--- src/rtl/def.sv ---
// Shared core definitions: decoded instruction set, MEM-stage FSM states and
// helpers that classify memory instructions.
package def;

    typedef enum logic [5:0] {
        NOP, ADD, SUB, AND_, OR_, XOR_, SLL, SRL, SRA, SLT, SLTU,
        ADDI, LUI, AUIPC, JAL, JALR, BEQ, BNE,
        LB, LH, LW, LBU, LHU, SB, SH, SW,
        FLW, FSW, FADD, FMUL
    } instructions;

    typedef enum logic [1:0] {
        IDLE,
        REQ,
        WAIT_R,
        FIN
    } mem_state_t;

    function automatic logic is_load(input instructions i);
        return i inside {LB, LH, LW, LBU, LHU, FLW};
    endfunction

    function automatic logic is_store(input instructions i);
        return i inside {SB, SH, SW, FSW};
    endfunction

    // Natural alignment check; byte accesses can never be misaligned.
    function automatic logic access_misaligned(input instructions i, input logic [1:0] a);
        logic m;
        m = 1'b0;
        case (i)
            LH, LHU, SH:      m = a[0];
            LW, SW, FLW, FSW: m = (a != 2'b00);
            default:          m = 1'b0;
        endcase
        return m;
    endfunction

endpackage

--- src/rtl/load_extend.sv ---
// Selects the addressed byte/half lane of a read word and sign- or
// zero-extends it according to the load instruction.
module load_extend
    import def::*;
(
    input  logic [31:0] rdata,
    input  logic [1:0]  addr,
    input  instructions instr,
    output logic [31:0] data
);

    logic [7:0]  byte_sel;
    logic [15:0] half_sel;

    always_comb begin
        byte_sel = rdata[7:0];
        case (addr)
            2'd1:    byte_sel = rdata[15:8];
            2'd2:    byte_sel = rdata[23:16];
            2'd3:    byte_sel = rdata[31:24];
            default: byte_sel = rdata[7:0];
        endcase
        half_sel = addr[1] ? rdata[31:16] : rdata[15:0];
    end

    always_comb begin
        data = rdata;
        case (instr)
            LB:      data = {{24{byte_sel[7]}}, byte_sel};
            LBU:     data = {24'b0, byte_sel};
            LH:      data = {{16{half_sel[15]}}, half_sel};
            LHU:     data = {16'b0, half_sel};
            default: data = rdata;
        endcase
    end

endmodule

--- src/rtl/mem_access.sv ---
// Memory-access stage: runs one load or store over a valid/ready data port
// and returns the write-back value with a one-cycle done pulse.
module mem_access
    import def::*;
#(
    parameter int ADDR_WIDTH = 32
) (
    input  logic                  clk,
    input  logic                  rst,
    input  logic                  start,
    input  instructions           instr,
    input  logic [31:0]           addr,
    input  logic [31:0]           rs2_v,
    input  logic [31:0]           frs2_v,
    input  logic                  mem_read_enabled,
    input  logic                  mem_write_enabled,
    output logic                  mem_req,
    output logic                  mem_we,
    output logic [ADDR_WIDTH-1:0] mem_addr,
    output logic [3:0]            mem_wstrb,
    output logic [31:0]           mem_wdata,
    input  logic                  mem_ready,
    input  logic                  mem_rvalid,
    input  logic [31:0]           mem_rdata,
    output logic [31:0]           result,
    output logic                  done,
    output logic                  busy,
    output logic                  misaligned
);

    mem_state_t  state, state_nx;
    logic        is_mem;
    logic        reject;
    logic        accept;
    logic [1:0]  addr_lo;
    logic [3:0]  st_strb;
    logic [31:0] st_data;
    logic [31:0] st_src;
    logic [31:0] ld_data;

    assign is_mem = is_load(instr) || is_store(instr);
    // Conflicting read/write flags are rejected the same way as a bad alignment.
    assign reject = (mem_read_enabled && mem_write_enabled)
                 || (is_mem && access_misaligned(instr, addr[1:0]));
    assign accept = (state == IDLE) && start;

    always_ff @(posedge clk) begin
        if (rst) state <= IDLE;
        else     state <= state_nx;
    end

    always_comb begin
        state_nx = state;
        mem_req  = 1'b0;
        done     = 1'b0;
        busy     = 1'b1;
        case (state)
            IDLE: begin
                busy = 1'b0;
                if (start) state_nx = (reject || !is_mem) ? FIN : REQ;
            end
            REQ: begin
                mem_req = 1'b1;
                if (mem_ready) state_nx = mem_we ? FIN : WAIT_R;
            end
            WAIT_R: begin
                if (mem_rvalid) state_nx = FIN;
            end
            FIN: begin
                done     = 1'b1;
                state_nx = IDLE;
            end
            default: state_nx = IDLE;
        endcase
    end

    always_comb begin
        st_src  = (instr == FSW) ? frs2_v : rs2_v;
        st_strb = 4'b0000;
        st_data = 32'b0;
        case (instr)
            SB: begin
                st_data = {4{st_src[7:0]}};
                st_strb = 4'b0001 << addr[1:0];
            end
            SH: begin
                st_data = {2{st_src[15:0]}};
                st_strb = addr[1] ? 4'b1100 : 4'b0011;
            end
            SW, FSW: begin
                st_data = st_src;
                st_strb = 4'b1111;
            end
            default: begin
                st_data = 32'b0;
                st_strb = 4'b0000;
            end
        endcase
    end

    load_extend u_load_extend (
        .rdata (mem_rdata),
        .addr  (addr_lo),
        .instr (instr),
        .data  (ld_data)
    );

    // Bus fields are captured once at start so they hold through any stall.
    always_ff @(posedge clk) begin
        if (rst) begin
            mem_we     <= 1'b0;
            mem_addr   <= '0;
            mem_wstrb  <= 4'b0;
            mem_wdata  <= 32'b0;
            result     <= 32'b0;
            misaligned <= 1'b0;
            addr_lo    <= 2'b0;
        end else begin
            if (accept) begin
                misaligned <= reject;
                addr_lo    <= addr[1:0];
                if (reject) begin
                    result <= 32'b0;
                end else if (!is_mem) begin
                    result <= addr;
                end else begin
                    mem_addr  <= {addr[ADDR_WIDTH-1:2], 2'b00};
                    mem_we    <= is_store(instr);
                    mem_wstrb <= st_strb;
                    mem_wdata <= st_data;
                end
            end
            if (state == WAIT_R && mem_rvalid) result <= ld_data;
        end
    end

endmodule

--- config.mk ---
export PLATFORM = asap7
export DESIGN_NAME = mem_access
export DESIGN_NICKNAME = d
export VERILOG_FILES = /design/src/rtl/def.sv /design/src/rtl/load_extend.sv /design/src/rtl/mem_access.sv
export SDC_FILE = /design/constraint.sdc
export NUM_CORES = 1
export LEC_CHECK = 0
export CORE_ASPECT_RATIO = 1.75
export CORE_UTILIZATION = 30
export CORNER = TC
export DETAILED_ROUTE_END_ITERATION = 8
export DONT_BUFFER_PORTS = 1
export PLACE_DENSITY = 0.57
export SLEW_MARGIN = 25
export SYNTH_ARGS = -nofsm -noshare
export SYNTH_HDL_FRONTEND = slang
export SYNTH_SLANG_ARGS = --single-unit
--- constraint.sdc ---
# times in ps, capacitances in fF
create_clock -name clk -period 452 [get_ports clk]
set_clock_uncertainty 15 [all_clocks]
set_input_delay 22.6 -clock clk [delete_from_list [all_inputs] [get_ports clk]]
set_output_delay 22.6 -clock clk [all_outputs]
set_load 0.5 [all_outputs]
After elaboration in Yosys (flattened, before gate mapping)
Index checks and enable logic that the tools add are counted.
{"block": "op_classes", "n_reduce_logical": 19, "n_eq_ne": 20, "mux": 21, "shifts": 1, "bitwise_logic": 1}
{"cell": "32-bit two-way mux", "n": 5}
{"cell": "32-bit case mux with 4 select lines", "n": 1}
{"cell": "32-bit case mux with 3 select lines", "n": 1}
{"cell": "6-bit by 5-bit == test with 1-bit output (second input constant)", "n": 10}
{"cell": "8-bit case mux with 3 select lines", "n": 1}
{"cell": "16-bit two-way mux", "n": 1}
{"cell": "4-bit case mux with 3 select lines", "n": 1}
{"cell": "2-bit == test (second input constant)", "n": 4}
{"cell": "2-bit two-way mux", "n": 4}
{"cell": "2-bit case mux with 4 select lines", "n": 1}
{"cell": "2-bit != test (second input constant)", "n": 3}
{"cell": "3-bit AND reduction", "n": 2}
{"cell": "6-bit nonzero test", "n": 1}
{"cell": "2-bit by 1-bit == test with 1-bit output (second input constant)", "n": 2}
{"cell": "1-bit logical AND", "n": 4}
{"cell": "1-bit two-way mux", "n": 4}
{"cell": "4-bit two-way mux", "n": 1}
{"cell": "2-bit nonzero test", "n": 2}
{"cell": "4-bit nonzero test", "n": 1}
{"cell": "4-bit OR reduction", "n": 1}
{"cell": "1-bit by 2-bit left shift with 4-bit output (first input constant)", "n": 1}
{"cell": "1-bit logical OR", "n": 3}
{"cell": "3-bit by 1-bit != test with 1-bit output (second input constant)", "n": 1}
{"cell": "3-bit OR reduction", "n": 1}
{"cell": "other kinds (6)", "n": 6}
{"block": "totals", "out_inout_bits": 105, "regBits": 104, "inputBits": 141, "wordCells": 70}

Depth between registers and ports, before layout
Gate-level depths: netlist (run 1).
{"block": "depth", "depth_word": 9, "mapped_depth": 12}

By module
From an unflattened synthesis (run 1), not the netlist that was laid out.
{"block": "hier_totals", "hier_cells": 908, "area_unflattened_um2": 106.186}
{"module": "mem_access", "area_per_inst_um2": 90.148, "n_inst": 1, "seq_area_each_um2": 30.326, "cells_each": 768}
{"module": "load_extend", "area_per_inst_um2": 16.038, "n_inst": 1, "seq_area_each_um2": 0.000, "cells_each": 140}

Worst setup path before layout (run 1)
No wires, ideal clock.
{"block": "synth_timing", "path_kind": "input to register", "from": "input port instr[0]", "to": "register mem_wstrb[2]", "arrival_ps": 304.5, "path_slack_ps": 112.4, "path_stages": 11, "required_time_ps": 416.9, "cell_sequence": "BUFx3 > AOI211x1 > OR4x1 > OA21x2 > BUFx6f > AO21x1 > BUFx6f > NAND3x1 > BUFx3 > BUFx4f > OA211x2"}
{"block": "synth_via", "elab_chain_len": 7, "elab_cells_between_ends": 22, "classes_between": "eq/ne: 10; mux: 2; bitwise: 1; reduce/logical: 9"}
{"item": "start: declaration", "line_no": "mem_access.sv:11", "text": "input instructions instr,"}
{"item": "6-bit by 5-bit == test with 1-bit output, on equally long branches"}
{"item": "4-bit OR reduction (tied with other cells)", "line_no": "def.sv:31", "text": "case (i)"}
{"item": "1-bit case mux with 2 select lines / 1-bit logical OR (equally long branches)", "line_no": "def.sv:31, mem_access.sv:41"}
{"item": "1-bit logical AND", "line_no": "mem_access.sv:44", "text": "|| (is_mem && access_misaligned(instr, addr[1:0]));"}
{"item": "1-bit logical OR", "line_no": "mem_access.sv:44"}
{"item": "1-bit inverter (no line)"}
{"item": "3-bit AND reduction (no line)"}
{"item": "end signal: assignment", "line_no": "mem_access.sv:129", "text": "mem_wstrb <= st_strb;"}
{"item": "end: declaration", "line_no": "mem_access.sv:20", "text": "output logic [3:0] mem_wstrb,"}
Several ways; a longest one is shown, not always the timed one.
A chain may end at the register's enable or synchronous reset.

Worst setup path in the final report (run 1)
{"block": "layout_timing", "from": "register addr_lo[1]", "to": "register result[28]"}
{"block": "layout_via", "elab_chain_len": 4, "elab_cells_between_ends": 7, "classes_between": "eq/ne: 3; mux: 4"}
{"item": "start: declaration", "line_no": "mem_access.sv:35", "text": "logic [1:0] addr_lo;"}
{"item": "start signal: assignment", "line_no": "mem_access.sv:121", "text": "addr_lo <= addr[1:0];"}
{"item": "2-bit == test / 2-bit by 1-bit == test with 1-bit output (equally long branches)", "line_no": "load_extend.sv:17", "text": "case (addr)"}
{"item": "8-bit case mux with 3 select lines", "line_no": "load_extend.sv:17"}
{"item": "32-bit case mux with 4 select lines (*)", "line_no": "load_extend.sv:28", "text": "case (instr)"}
{"item": "32-bit two-way mux (*)", "line_no": "mem_access.sv:133", "text": "if (state == WAIT_R && mem_rvalid) result <= ld_data;"}
{"item": "end signal: assignment", "line_no": "mem_access.sv:125", "text": "result <= addr;"}
{"item": "end signal: assignment", "line_no": "mem_access.sv:133"}
{"item": "end: declaration", "line_no": "mem_access.sv:25", "text": "output logic [31:0] result,"}
Mark *: on every way between the ends. The rest lies on a longest branch, timed or not.

==> metrics.md, run 1 <==
| Metric | Value |
|---|---|
| Status | `finished clean` |
| Max H-tree Level | `3` |
| Area inside the core boundary | `308 um2` |
| Top cells by count, synth | `INVx1, DFFHQNx1, OA211x2` |
| Filler cell count in the final layout | `1517` |
| Static Leakage | `0.0970 uW` |
| M3 WL post-DR | `1.66 mm` |
| Flip-flop cell with the highest count after synthesis | `DFFHQNx1` |
| Die Height | `25.4 um` |
| Total power density per cell area | `6210 nW/um2` |
| Number of synthesized register bits | `104` |
| Global-route wire length before repair | `4.36 mm` |
| Sequential cell area fraction in the yosys report | `32.4%` |
| Clock latency on the worst-skew pair | `60 ps` |
| Post-CTS clock slew at the launch and capture registers of the worst setup and hold paths | `22 ps` |
| Final std cell area, no fill | `111 um2` |
| Worst setup slack for register-to-register paths | `48 ps` |
| Placer's final routability congestion estimate | `0.564` |
| Post-synth top area cell | `DFFHQNx1` |
| Hold Path Depth | `4` |
| Async set-reset flop share out of synthesis | `0%` |
| IO Count | `246` |
| Final Max Slew Viols | `0` |
| Yosys warning total | `1` |
| Footprint of the flip-flops and latches | `30.3 um2` |
| Post-synth design cell area | `93.5 um2` |
| Worst-case clock buffer depth | `2` |
| Number of vias in the routed layout | `8018` |
| Maximum clock frequency | `2480 MHz` |
| Worst-path maximum fanout | `16` |
| Buffers added on ports | `0` |
| Launch point of the worst path | `addr_lo[1]` |
| Count of clock tree sinks | `104` |
| Area share of the leading cell type in the synthesized netlist | `32.4%` |
| Nets | `1087` |
| CTS Hold Bufs | `187` |
| M4 wirelength from detailed routing | `392 um` |
| Final setup violation count | `0` |
| Fin. Hold Viols | `0` |
| FP Rows | `86` |
| Path class of the lowest-slack min-delay path | `input port to flop` |
| Die Footprint | `389 um2` |
| Number of CTS-inserted buffers | `9` |
| M2 routed wirelength after detailed routing | `933 um` |
| Cell with the most instances after synthesis | `INVx1` |
| RSZ-0062 raised after global routing | `false` |
| Min Tclk post-route | `404 ps` |
| Overflow after GRT | `0` |
| Antenna Nets Post-Route | `0` |
| Starting density of the core | `30.3%` |
| Least-Margin Pin Slew | `221 ps` |
| Crit Path Class | `flop to flop` |
| Slew HR | `30.8%` |
| Min-Delay Endpoint | `mem_wdata[0]` |
| Number of cells produced by synthesis | `796` |
| Number of gates resized after CTS | `0` |
| Multi-input combinational cell area | `51.4 um2` |
| Drt first-iter violations | `197` |
| Arrival time reported for the critical path endpoint | `434 ps` |
| Startpoint of the worst-slack reg-to-reg timing path | `addr_lo[1]` |
| Mean number of vias per cell | `7.14` |
| Overall global routing resource usage | `9.49%` |
| Count of antenna diodes in the layout | `0` |
| Clock Tree Root | `BUFx8` |
| Max-cap violation count | `0` |
| Largest net degree at the start of global routing | `55` |
| Initial DRT Pass Iterations | `4` |
| Final clock period utilization by the worst path | `89.3%` |
| CTS tree | `done` |
| Count of different cell masters after synthesis | `34` |
| Area growth from synthesis to final layout | `18.6%` |
| Chip Width | `15.3 um` |
| Worst vdd rail ir drop | `0.00199 V` |
| Average routed wire per standard cell | `2.77 um` |
| Beginning of the worst hold path | `frs2_v[0]` |
| Post-Syn Area per Cell | `0.117 um2` |
| Placed wire-length estimate after detailed placement | `2.32 mm` |
| Final-layout setup total negative slack | `0 ps` |
| Required time of the critical path | `483 ps` |
| Placement-stage cell area | `93.8 um2` |
| Proportion of layout cells with a drive suffix above 1 | `42.9%` |
| Synth area leaders | `DFFHQNx1, OA211x2, AND2x2` |
| Reg-to-Reg End | `result[28]` |
| Setup repair bufs after CTS | `0` |
| Worst reg-to-reg path cell count | `8` |
| Detailed-route DRC error count | `0` |
| Element type at the critical path end | `flop` |
| CP Launch Type | `flop` |
| Via count of the first global-routing pass | `7540` |
| Final Routed Wirelength | `3.11 mm` |
## cell families after synthesis
kind of cell / Yosys count / share of synthesized area (%)
compound gates: 275 / 34.3
simple gates: 212 / 20.3
flops: 104 / 32.4
buf+inv: 202 / 12.5
xor+xnor: 2 / 0.343
other cells: 1 / 0.0468
## layer usage
| metal | track usage, % | part of all wire [%] | vias to the layer above |
|---|---|---|---|
| M1 | - | - | 3051 |
| M2 | 16.8 | 30 | 4240 |
| M3 | 21.5 | 53 | 590 |
| M4 | 4.66 | 13 | 137 |
| M5 | 2.83 | 4.0 | 0 |
| M6 | 0 | 0 | 0 |
| M7 | 0 | 0 | - |
## report_power, final
group | switching [uW] | internal, uW
registers | 10.0 | 298
clock network | 105 | 115
logic | 78.8 | 82.8
total | 193 | 496
## critical path, cell delays in order, from the launching register on
cell	delay (ps)
DFFHQNx1	56
INVx1	36
OA211x2	57
NOR2x1	18
AND5x1	67
AO211x2	63
AO21x1	28
BUFx2	19
AO32x1	23
## layout make-up
| cell class | instances | share of cell area [%] |
|---|---|---|
| multi-input cells | 489 | 46.4 |
| flip-flops and latches | 104 | 27.4 |
| repair buffers | 203 | 13.5 |
| inverters | 137 | 5.42 |
| well taps | 172 | 4.52 |
| clock buffers | 13 | 2.25 |
| clock inverters | 3 | 0.473 |
| tie cells | 2 | 0.0789 |
## per-stage QoR
step | util, % | cells | total power (uW) | hold WS (ps) | setup WS, ps
floorplan | - | 797 | 441 | 27.0 | 112
global placement | 30.4 | 914 | 446 | 12.9 | 60.6
detailed placement | 30.4 | 914 | 447 | 13.3 | 56.0
CTS | 35.8 | 1117 | 694 | -2.54 | 56.8
global route | 35.9 | 1123 | 710 | 0.395 | 37.5
finish | 35.9 | 1123 | 689 | 4.32 | 48.2
## how the worst max path moves through the flow
stage	to	slack, ps	depth (start not counted)
finish	result[28]	48	8
floorplan	mem_wstrb[2]	112	11
global placement	mem_wdata[21]	61	8
CTS	result[28]	57	8
detailed placement	mem_addr[30]	56	7
global route	result[28]	37	8
## registers in the layout (all words and copies together), names as in the netlist
register    cells
addr_lo         2
mem_addr       30
mem_wdata      32
mem_we          1
mem_wstrb       4
misaligned      1
result         32
state           2
## layout by cell type, fill, tap and decap left out, drive strengths merged
master   netlist  routed
AND2          73      73
OR2            3       3
AND3          18      18
OR4            2       2
OAI21          5       5
AOI21         15      15
CKINVDC        0       1
NOR2          22      22
AO32          24      24
OR3           20      20
OA21          32      32
AO21          69      69
TIELO          1       2
AO211          2       2
BUF           65     216
AND4           3       3
XOR2           1       1
DFFHQN       104     104
AO22           2       2
AO222          1       1
OA211         74      74
NAND3          1       1
AND5           2       2
AO221         29      29
NAND2         60      60
XNOR2          1       1
OR5            8       8
AOI211        20      20
AOI221         2       2
INV          137     139
Note: power is estimated with default switching activity, not from simulation.
==> run 2, diff against run 1 <==
--- a/config.mk
+++ b/config.mk
@@ -7,2 +7,3 @@
 export LEC_CHECK = 0
+export ABC_AREA = 1
 export CORE_ASPECT_RATIO = 1.75
@@ -12,2 +13,3 @@
 export DONT_BUFFER_PORTS = 1
+export HOLD_SLACK_MARGIN = 12.0
 export PLACE_DENSITY = 0.57
--- a/constraint.sdc
+++ b/constraint.sdc
@@ -5,2 +5,2 @@
 set_output_delay 22.6 -clock clk [all_outputs]
-set_load 0.5 [all_outputs]
+set_load 10 [all_outputs]
==> metrics.md, run 2 <==
| Metric | Value |
|---|---|
| Least-Margin Pin Slew | `228 ps (+6.98 ps)` |
| Number of cells produced by synthesis | `1031 (+30%)` |
| Initial DRT Pass Iterations | `4 (unchanged)` |
| Count of antenna diodes in the layout | `0 (unchanged)` |
| Top Registers | `mem_wdata: 32 flops, result: 32 flops, mem_addr: 30 flops` |
| Post-CTS clock slew at the launch and capture registers of the worst setup and hold paths | `23 ps (about the same)` |
| CP Launch Type | `flop` |
| Cells along the critical path | `BUFx3 > INVx1 > NOR2x1 > AO21x1 > NOR2x1 > OAI21x1 > OAI21x1 > OAI21x1 > BUFx2 > OAI21x1 > BUFx2 > NAND2x1 > AOI21x1` |
| Commonest cells after routing, fill and taps aside | `BUFx2, NAND2x1, OAI21x1, INVx1, AOI21x1` |
| Top cells by count, synth | `NAND2x1, OAI21x1, INVx1` |
| Worst setup path end | `result[6]` |
| Final clock period utilization by the worst path | `87.9% (-1.5 points)` |
| RSZ-0062 raised after global routing | `false` |
| Synth area leaders | `DFFHQNx1, OAI21x1, NAND2x1` |
| Number of synthesized register bits | `104 (unchanged)` |
| Slowest cell on the critical path | `DFFHQNx1` |
| M3 track demand over resource | `20.6% (-0.92 points)` |
| Dominant combinational cell family by area after synthesis | `simple AND/OR/NAND/NOR gates` |
| M4 Track Usage GR | `4.34% (-0.31 points)` |
| Crit path depth | `13 (+5)` |
| Overall global routing resource usage | `9.14% (-0.35 points)` |
| M2 Usage GRT | `15.7% (-1.1 points)` |
| Yosys warning total | `1 (unchanged)` |
| M4 wirelength from detailed routing | `404 um (+3.1%)` |
| M2 routed wirelength after detailed routing | `1.10 mm (+18%)` |
| Die Height | `28.3 um (+11%)` |
| Worst-case setup margin in the final layout | `54.9 ps (+6.65 ps)` |
| Most Used Layer, Global Route | `M3` |
| Clock latency on the worst-skew pair | `60 ps (about the same)` |
| Xor and xnor area share after synthesis | `0% (-0.34 points)` |
| Worst setup slack for register-to-register paths | `55 ps (+7 ps)` |
| Final setup violation count | `0 (unchanged)` |
| Worst-case clock buffer depth | `2 (unchanged)` |
| IO Count | `246 (unchanged)` |
| Static Leakage | `0.130 uW (+34%)` |
| Proportion of layout cells with a drive suffix above 1 | `30.2% (-13 points)` |
| Sequential cell area fraction in the yosys report | `25.6% (-6.8 points)` |
| Most frequent standard cell in the layout excluding fill and tap cells | `BUFx2` |
| Buffers added on ports | `0 (unchanged)` |
| Element type at the critical path end | `flop` |
| Placer's final routability congestion estimate | `0.584 (+3.6%)` |
| Count of clock tree sinks | `104 (unchanged)` |
| Antenna Nets Post-Route | `0 (unchanged)` |
| FP Rows | `96 (+12%)` |
| Post-place setup slack | `49.1 ps (-6.92 ps)` |
| Final-layout setup total negative slack | `0 ps (unchanged)` |
| Max-cap violation count | `0 (unchanged)` |
| Count of different cell masters after synthesis | `26 (-24%)` |
| Total power density per cell area | `6310 nW/um2 (+1.5%)` |
| Placed wire-length estimate after detailed placement | `2.76 mm (+19%)` |
| Via count of the first global-routing pass | `9016 (+20%)` |
| Kind of cell with the highest combined delay on the critical path | `buffers and inverters` |
| Critical path's largest stage delay | `81 ps (+15 ps)` |
| Detailed-route DRC error count | `0 (unchanged)` |
| Filler cell count in the final layout | `1952 (+29%)` |
| Simple-Gate Fraction of Synth Area | `32.2% (+12 points)` |
| Fin. Hold Viols | `0 (unchanged)` |
| Max H-tree Level | `3 (unchanged)` |
| Post-Syn Area per Cell | `0.115 um2 (-2.3%)` |
| Cell with the most instances after synthesis | `NAND2x1` |
| Flip-flop cell with the highest count after synthesis | `DFFHQNx1` |
| Drt first-iter violations | `64 (-68%)` |
| Die Footprint | `481 um2 (+24%)` |
| Status | `finished clean` |
| Area growth from synthesis to final layout | `23.7%` |
| Area share of the leading cell type in the synthesized netlist | `25.6% (-6.8 points)` |
| Slew HR | `28.6% (-2.2 points)` |
| Worst reg-to-reg path cell count | `13 (+5)` |
| CTS Hold Bufs | `240 (+28%)` |
| Largest net degree at the start of global routing | `97 (+76%)` |
| Cell count after placement | `1171 (+28%)` |
| Async set-reset flop share out of synthesis | `0% (unchanged)` |
| Setup repair bufs after CTS | `0 (unchanged)` |
| Maximum clock frequency | `2520 MHz (+1.7%)` |
| Final Max Slew Viols | `0 (unchanged)` |
| Most frequent CP cell | `OAI21x1` |
| Arrival time reported for the critical path endpoint | `431 ps (-4 ps)` |
| Adder and majority cell fraction of the synthesized area | `0% (unchanged)` |
| Non-filler cells, final | `1493 (+33%)` |
| Area inside the core boundary | `388 um2 (+26%)` |
| Final Routed Wirelength | `3.66 mm (+18%)` |
| Number of vias in the routed layout | `9604 (+20%)` |
| Complex-gate fraction of the synthesized area | `31.9% (-2.4 points)` |
| Worst vdd rail ir drop | `0.00333 V (+67%)` |
| Worst-path maximum fanout | `13 (-3)` |
| Reg-to-Reg End | `result[6]` |
| Required time of the critical path | `486 ps (+3 ps)` |
| Worst hold margin | `9.27 ps (+4.96 ps)` |
| Overflow after GRT | `0 (unchanged)` |
| Path class of the lowest-slack min-delay path | `input port to flop` |
| Chip Width | `17.0 um (+11%)` |
| Number of CTS-inserted buffers | `9 (unchanged)` |
| Global-route wire length before repair | `5.26 mm (+21%)` |
| Startpoint of the worst-slack reg-to-reg timing path | `addr_lo[1]` |
| Min Tclk post-route | `397 ps (-6.65 ps)` |
| Launch point of the worst path | `addr_lo[1]` |
| Average routed wire per standard cell | `2.45 um (-11%)` |
| Clock Tree Root | `BUFx8` |
| Post-synth top area cell | `DFFHQNx1` |
| Crit Path Class | `flop to flop` |
| Starting density of the core | `30.5% (+0.20 points)` |
| Number of buffer and inverter stages on the critical path | `4 (+2)` |
| Post-synth design cell area | `118 um2 (+27%)` |
| CTS tree | `done` |
| Nets | `1438 (+32%)` |
| M3 WL post-DR | `1.99 mm (+20%)` |
| Mean number of vias per cell | `6.43 (-9.9%)` |
-- run 2: changes by cell type after synthesis, sizes merged, moves of 19 or more --
cell    delta
OR3       -19
NAND2    +135
OAI21    +177
AOI21     +94
NAND3     +57
AND2      -44
OA211     -72
NOR2      +39
AO221     -29
AOI211    -20
OA21      -24
AO32      -24
AO21      -39
-- run 2: cells by family after synthesis --
logic type / after synthesis
compound gates: 332
buf+inv: 215
flops: 104
other cells: 1
simple gates: 379
-- run 2: routing by layer --
metal  part of all wire [%]  up-vias
M2                       30     5122
M1                        -     3838
M6                        0        0
M3                       54      534
M7                        0        -
M5                      4.5        2
M4                       11      108
-- run 2: worst min-delay path by stage --
stage                        startpoint            to  slack, ps  cells after the start
after floorplan                addr[10]  mem_addr[10]         17                      2
after global placement         addr[31]  mem_addr[31]         17                      2
after detailed placement       addr[22]  mem_addr[22]         18                      2
after CTS                     mem_ready      state[0]        -27                      3
after global routing      mem_rdata[16]    result[16]         12                      6
final                     mem_rdata[16]    result[16]          9                      6
-- run 2: tightest hold or removal path, cell delays in order --
cell	delay, ps
INVx1	12
NOR2x1	15
OAI21x1	15
OAI21x1	10
NAND2x1	13
AOI21x1	9
-- run 2: cell type report --
class                   instances  area, um2  share of cell area (%)
inverters                     144       6.43                    4.39
well taps                     192       5.60                    3.83
repair buffers                325       25.1                    17.1
tie cells                       2     0.0875                  0.0598
clock buffers                  10       2.01                    1.38
flip-flops and latches        104       30.3                    20.7
multi-input cells             711       75.8                    51.8
clock inverters                 5      0.977                   0.668
-- run 2: through the flow --
stage,total power [uW],util (%),area [um2]
6_report,923,37.7,146
4_1_cts,913,36.3,141
3_3_place_gp,668,31.0,120
2_1_floorplan,652,-,118
5_1_grt,954,37.7,146
3_5_place_dp,669,31.0,120
-- run 2: power breakdown --
group	internal (uW)	leakage (uW)	total [uW]	switching (uW)
combinational	117	0.103	399	282
sequential	306	0.0229	316	10.7
clock	98.1	0.00357	208	110
total	521	0.130	923	402
==> run 3, diff against run 2 <==
- CORE_UTILIZATION: 30 -> 25
- CTS_CLUSTER_DIAMETER: unset -> 15
- PLACE_DENSITY: 0.57 -> 0.52
==> metrics.md, run 3 (synthesized netlist as in run 2, its figures left out) <==
| Metric | Value |
|---|---|
| Count of antenna diodes in the layout | `0 (unchanged)` |
| RSZ-0062 raised after global routing | `false` |
| Arrival time reported for the critical path endpoint | `432 ps (+2 ps)` |
| Final Routed Wirelength | `3.77 mm (+3.0%)` |
| Footprint of the flip-flops and latches | `30.3 um2 (unchanged)` |
| M3 WL post-DR | `2.00 mm (+0.50%)` |
| Final-layout setup total negative slack | `0 ps (unchanged)` |
| Placed wire-length estimate after detailed placement | `2.79 mm (+1.1%)` |
| Maximum clock frequency | `2500 MHz (-0.62%)` |
| Area inside the core boundary | `470 um2 (+21%)` |
| Largest net degree at the start of global routing | `97 (unchanged)` |
| Worst-case clock buffer depth | `2 (unchanged)` |
| Commonest cells after routing, fill and taps aside | `BUFx2, NAND2x1, OAI21x1, INVx1, AOI21x1` |
| Clock latency on the worst-skew pair | `60 ps (about the same)` |
| Initial DRT Pass Iterations | `4 (unchanged)` |
| Static Leakage | `0.131 uW (+1.2%)` |
| Average routed wire per standard cell | `2.48 um (+1.2%)` |
| Proportion of layout cells with a drive suffix above 1 | `30.5% (+0.32 points)` |
| Beginning of the worst hold path | `mem_rdata[28]` |
| Clock Tree Root | `BUFx8` |
| Placement-stage cell area | `121 um2 (+0.61%)` |
| Buffers added on ports | `0 (unchanged)` |
| Max H-tree Level | `3 (unchanged)` |
| Detailed-route DRC error count | `0 (unchanged)` |
| Top Registers | `mem_wdata: 32 flops, result: 32 flops, mem_addr: 30 flops` |
| Worst-path maximum fanout | `38 (+25)` |
| Least-Margin Pin Slew | `186 ps (-42.5 ps)` |
| Overflow after GRT | `0 (unchanged)` |
| Total power density per cell area | `6280 nW/um2 (-0.44%)` |
| Mean number of vias per cell | `6.29 (-2.2%)` |
| Number of vias in the routed layout | `9554 (-0.52%)` |
| Status | `finished clean` |
| Filler cell count in the final layout | `2232 (+14%)` |
| Die Height | `30.8 um (+8.9%)` |
| Area growth from synthesis to final layout | `25.0%` |
| Multi-input combinational cell area | `75.8 um2 (unchanged)` |
| Drt first-iter violations | `131 (+100%)` |
| Via count of the first global-routing pass | `8967 (-0.54%)` |
| IO Count | `246 (unchanged)` |
| Nets | `1443 (+0.35%)` |
| Most frequent standard cell in the layout excluding fill and tap cells | `BUFx2` |
| Final clock period utilization by the worst path | `88.4% (+0.54 points)` |
| M2 routed wirelength after detailed routing | `1.22 mm (+11%)` |
| Worst vdd rail ir drop | `0.00388 V (+16%)` |
| Final std cell area, no fill | `148 um2 (+1.0%)` |
| Startpoint of the worst-slack reg-to-reg timing path | `addr_lo[1]` |
| Worst setup slack for register-to-register paths | `53 ps (-2 ps)` |
| CTS tree | `done` |
| Min Tclk post-route | `400 ps (+2.46 ps)` |
| Count of clock tree sinks | `104 (unchanged)` |
| Global-route wire length before repair | `5.41 mm (+2.9%)` |
| Slew HR | `41.9% (+13 points)` |
| FP Rows | `106 (+10%)` |
| Max-cap violation count | `0 (unchanged)` |
| Die Footprint | `568 um2 (+18%)` |
| Required time of the critical path | `485 ps (about the same)` |
| Crit Path Class | `input port to flop` |
| Final Max Slew Viols | `0 (unchanged)` |
| Placer's final routability congestion estimate | `0.550 (-5.9%)` |
| Element type at the critical path end | `flop` |
| Antenna Nets Post-Route | `0 (unchanged)` |
| Overall global routing resource usage | `7.87% (-1.3 points)` |
| Final core area utilization | `31.5% (-6.3 points)` |
| Post-CTS clock slew at the launch and capture registers of the worst setup and hold paths | `25 ps (+2 ps)` |
| Fin. Hold Viols | `0 (unchanged)` |
| Number of CTS-inserted buffers | `9 (unchanged)` |
| Path class of the lowest-slack min-delay path | `input port to flop` |
| Chip Width | `18.4 um (+8.4%)` |
| CP Launch Type | `input port` |
| M4 wirelength from detailed routing | `430 um (+6.4%)` |
| Starting density of the core | `25.2% (-5.3 points)` |
| Final setup violation count | `0 (unchanged)` |
| Launch point of the worst path | `instr[1]` |
## run 3: final timing paths
kind                                endpoint  cells past startpoint
worst max-delay path            mem_addr[10]                     14
worst min-delay path              result[28]                      6
worst max register to register    result[27]                     10
worst min register to register    misaligned                      2
## run 3: timing repair
item | 4_1_cts | 5_1_grt
setup buffers | 0 | 0
hold endpoints to repair | 103 | 66
hold buffers | 244 | 64
## run 3: layout make-up
class,count,area share (%)
clock buffer,9,1.07
clock inverter,7,1.05
inverter,144,4.35
multi-input combinational,711,51.3
sequential,104,20.5
tap,212,4.18
tie,2,0.0592
timing repair buffer,330,17.5
## run 3: power breakdown
part / internal, uW / total [uW] / switching [uW]
combinational: 122 / 406 / 284
sequential: 305 / 316 / 11.2
clock: 81.9 / 206 / 124
## run 3: critical path, stage by stage
cell	delay (ps)
INVx4	28
NOR2x2	28
NAND2x2	21
NOR2x2	21
NOR2x2	42
NAND2x2	17
NOR3x1	18
INVx1	17
NAND2x2	17
BUFx6f	40
BUFx24	43
OAI21x1	24
AOI21x1	16
BUFx2	22
## run 3: through the flow
| step | instances | total power (uW) | hold WS [ps] | setup slack [ps] |
|---|---|---|---|---|
| floorplan | 1032 | 652 | 16.8 | 80.2 |
| global placement | 1192 | 673 | 17.5 | 52.4 |
| detailed placement | 1192 | 674 | 18.0 | 53.0 |
| CTS | 1452 | 918 | -29.1 | 51.8 |
| global route | 1519 | 960 | 12.9 | 32.8 |
| finish | 1519 | 929 | 13.0 | 52.4 |
## run 3: layer usage
layer / global-route usage, % / part of all wire (%)
M7: 0 / 0
M6: 0 / 0
M5: 2.10 / 3.2
M4: 4.10 / 11
M3: 17.7 / 53
M2: 14.1 / 32
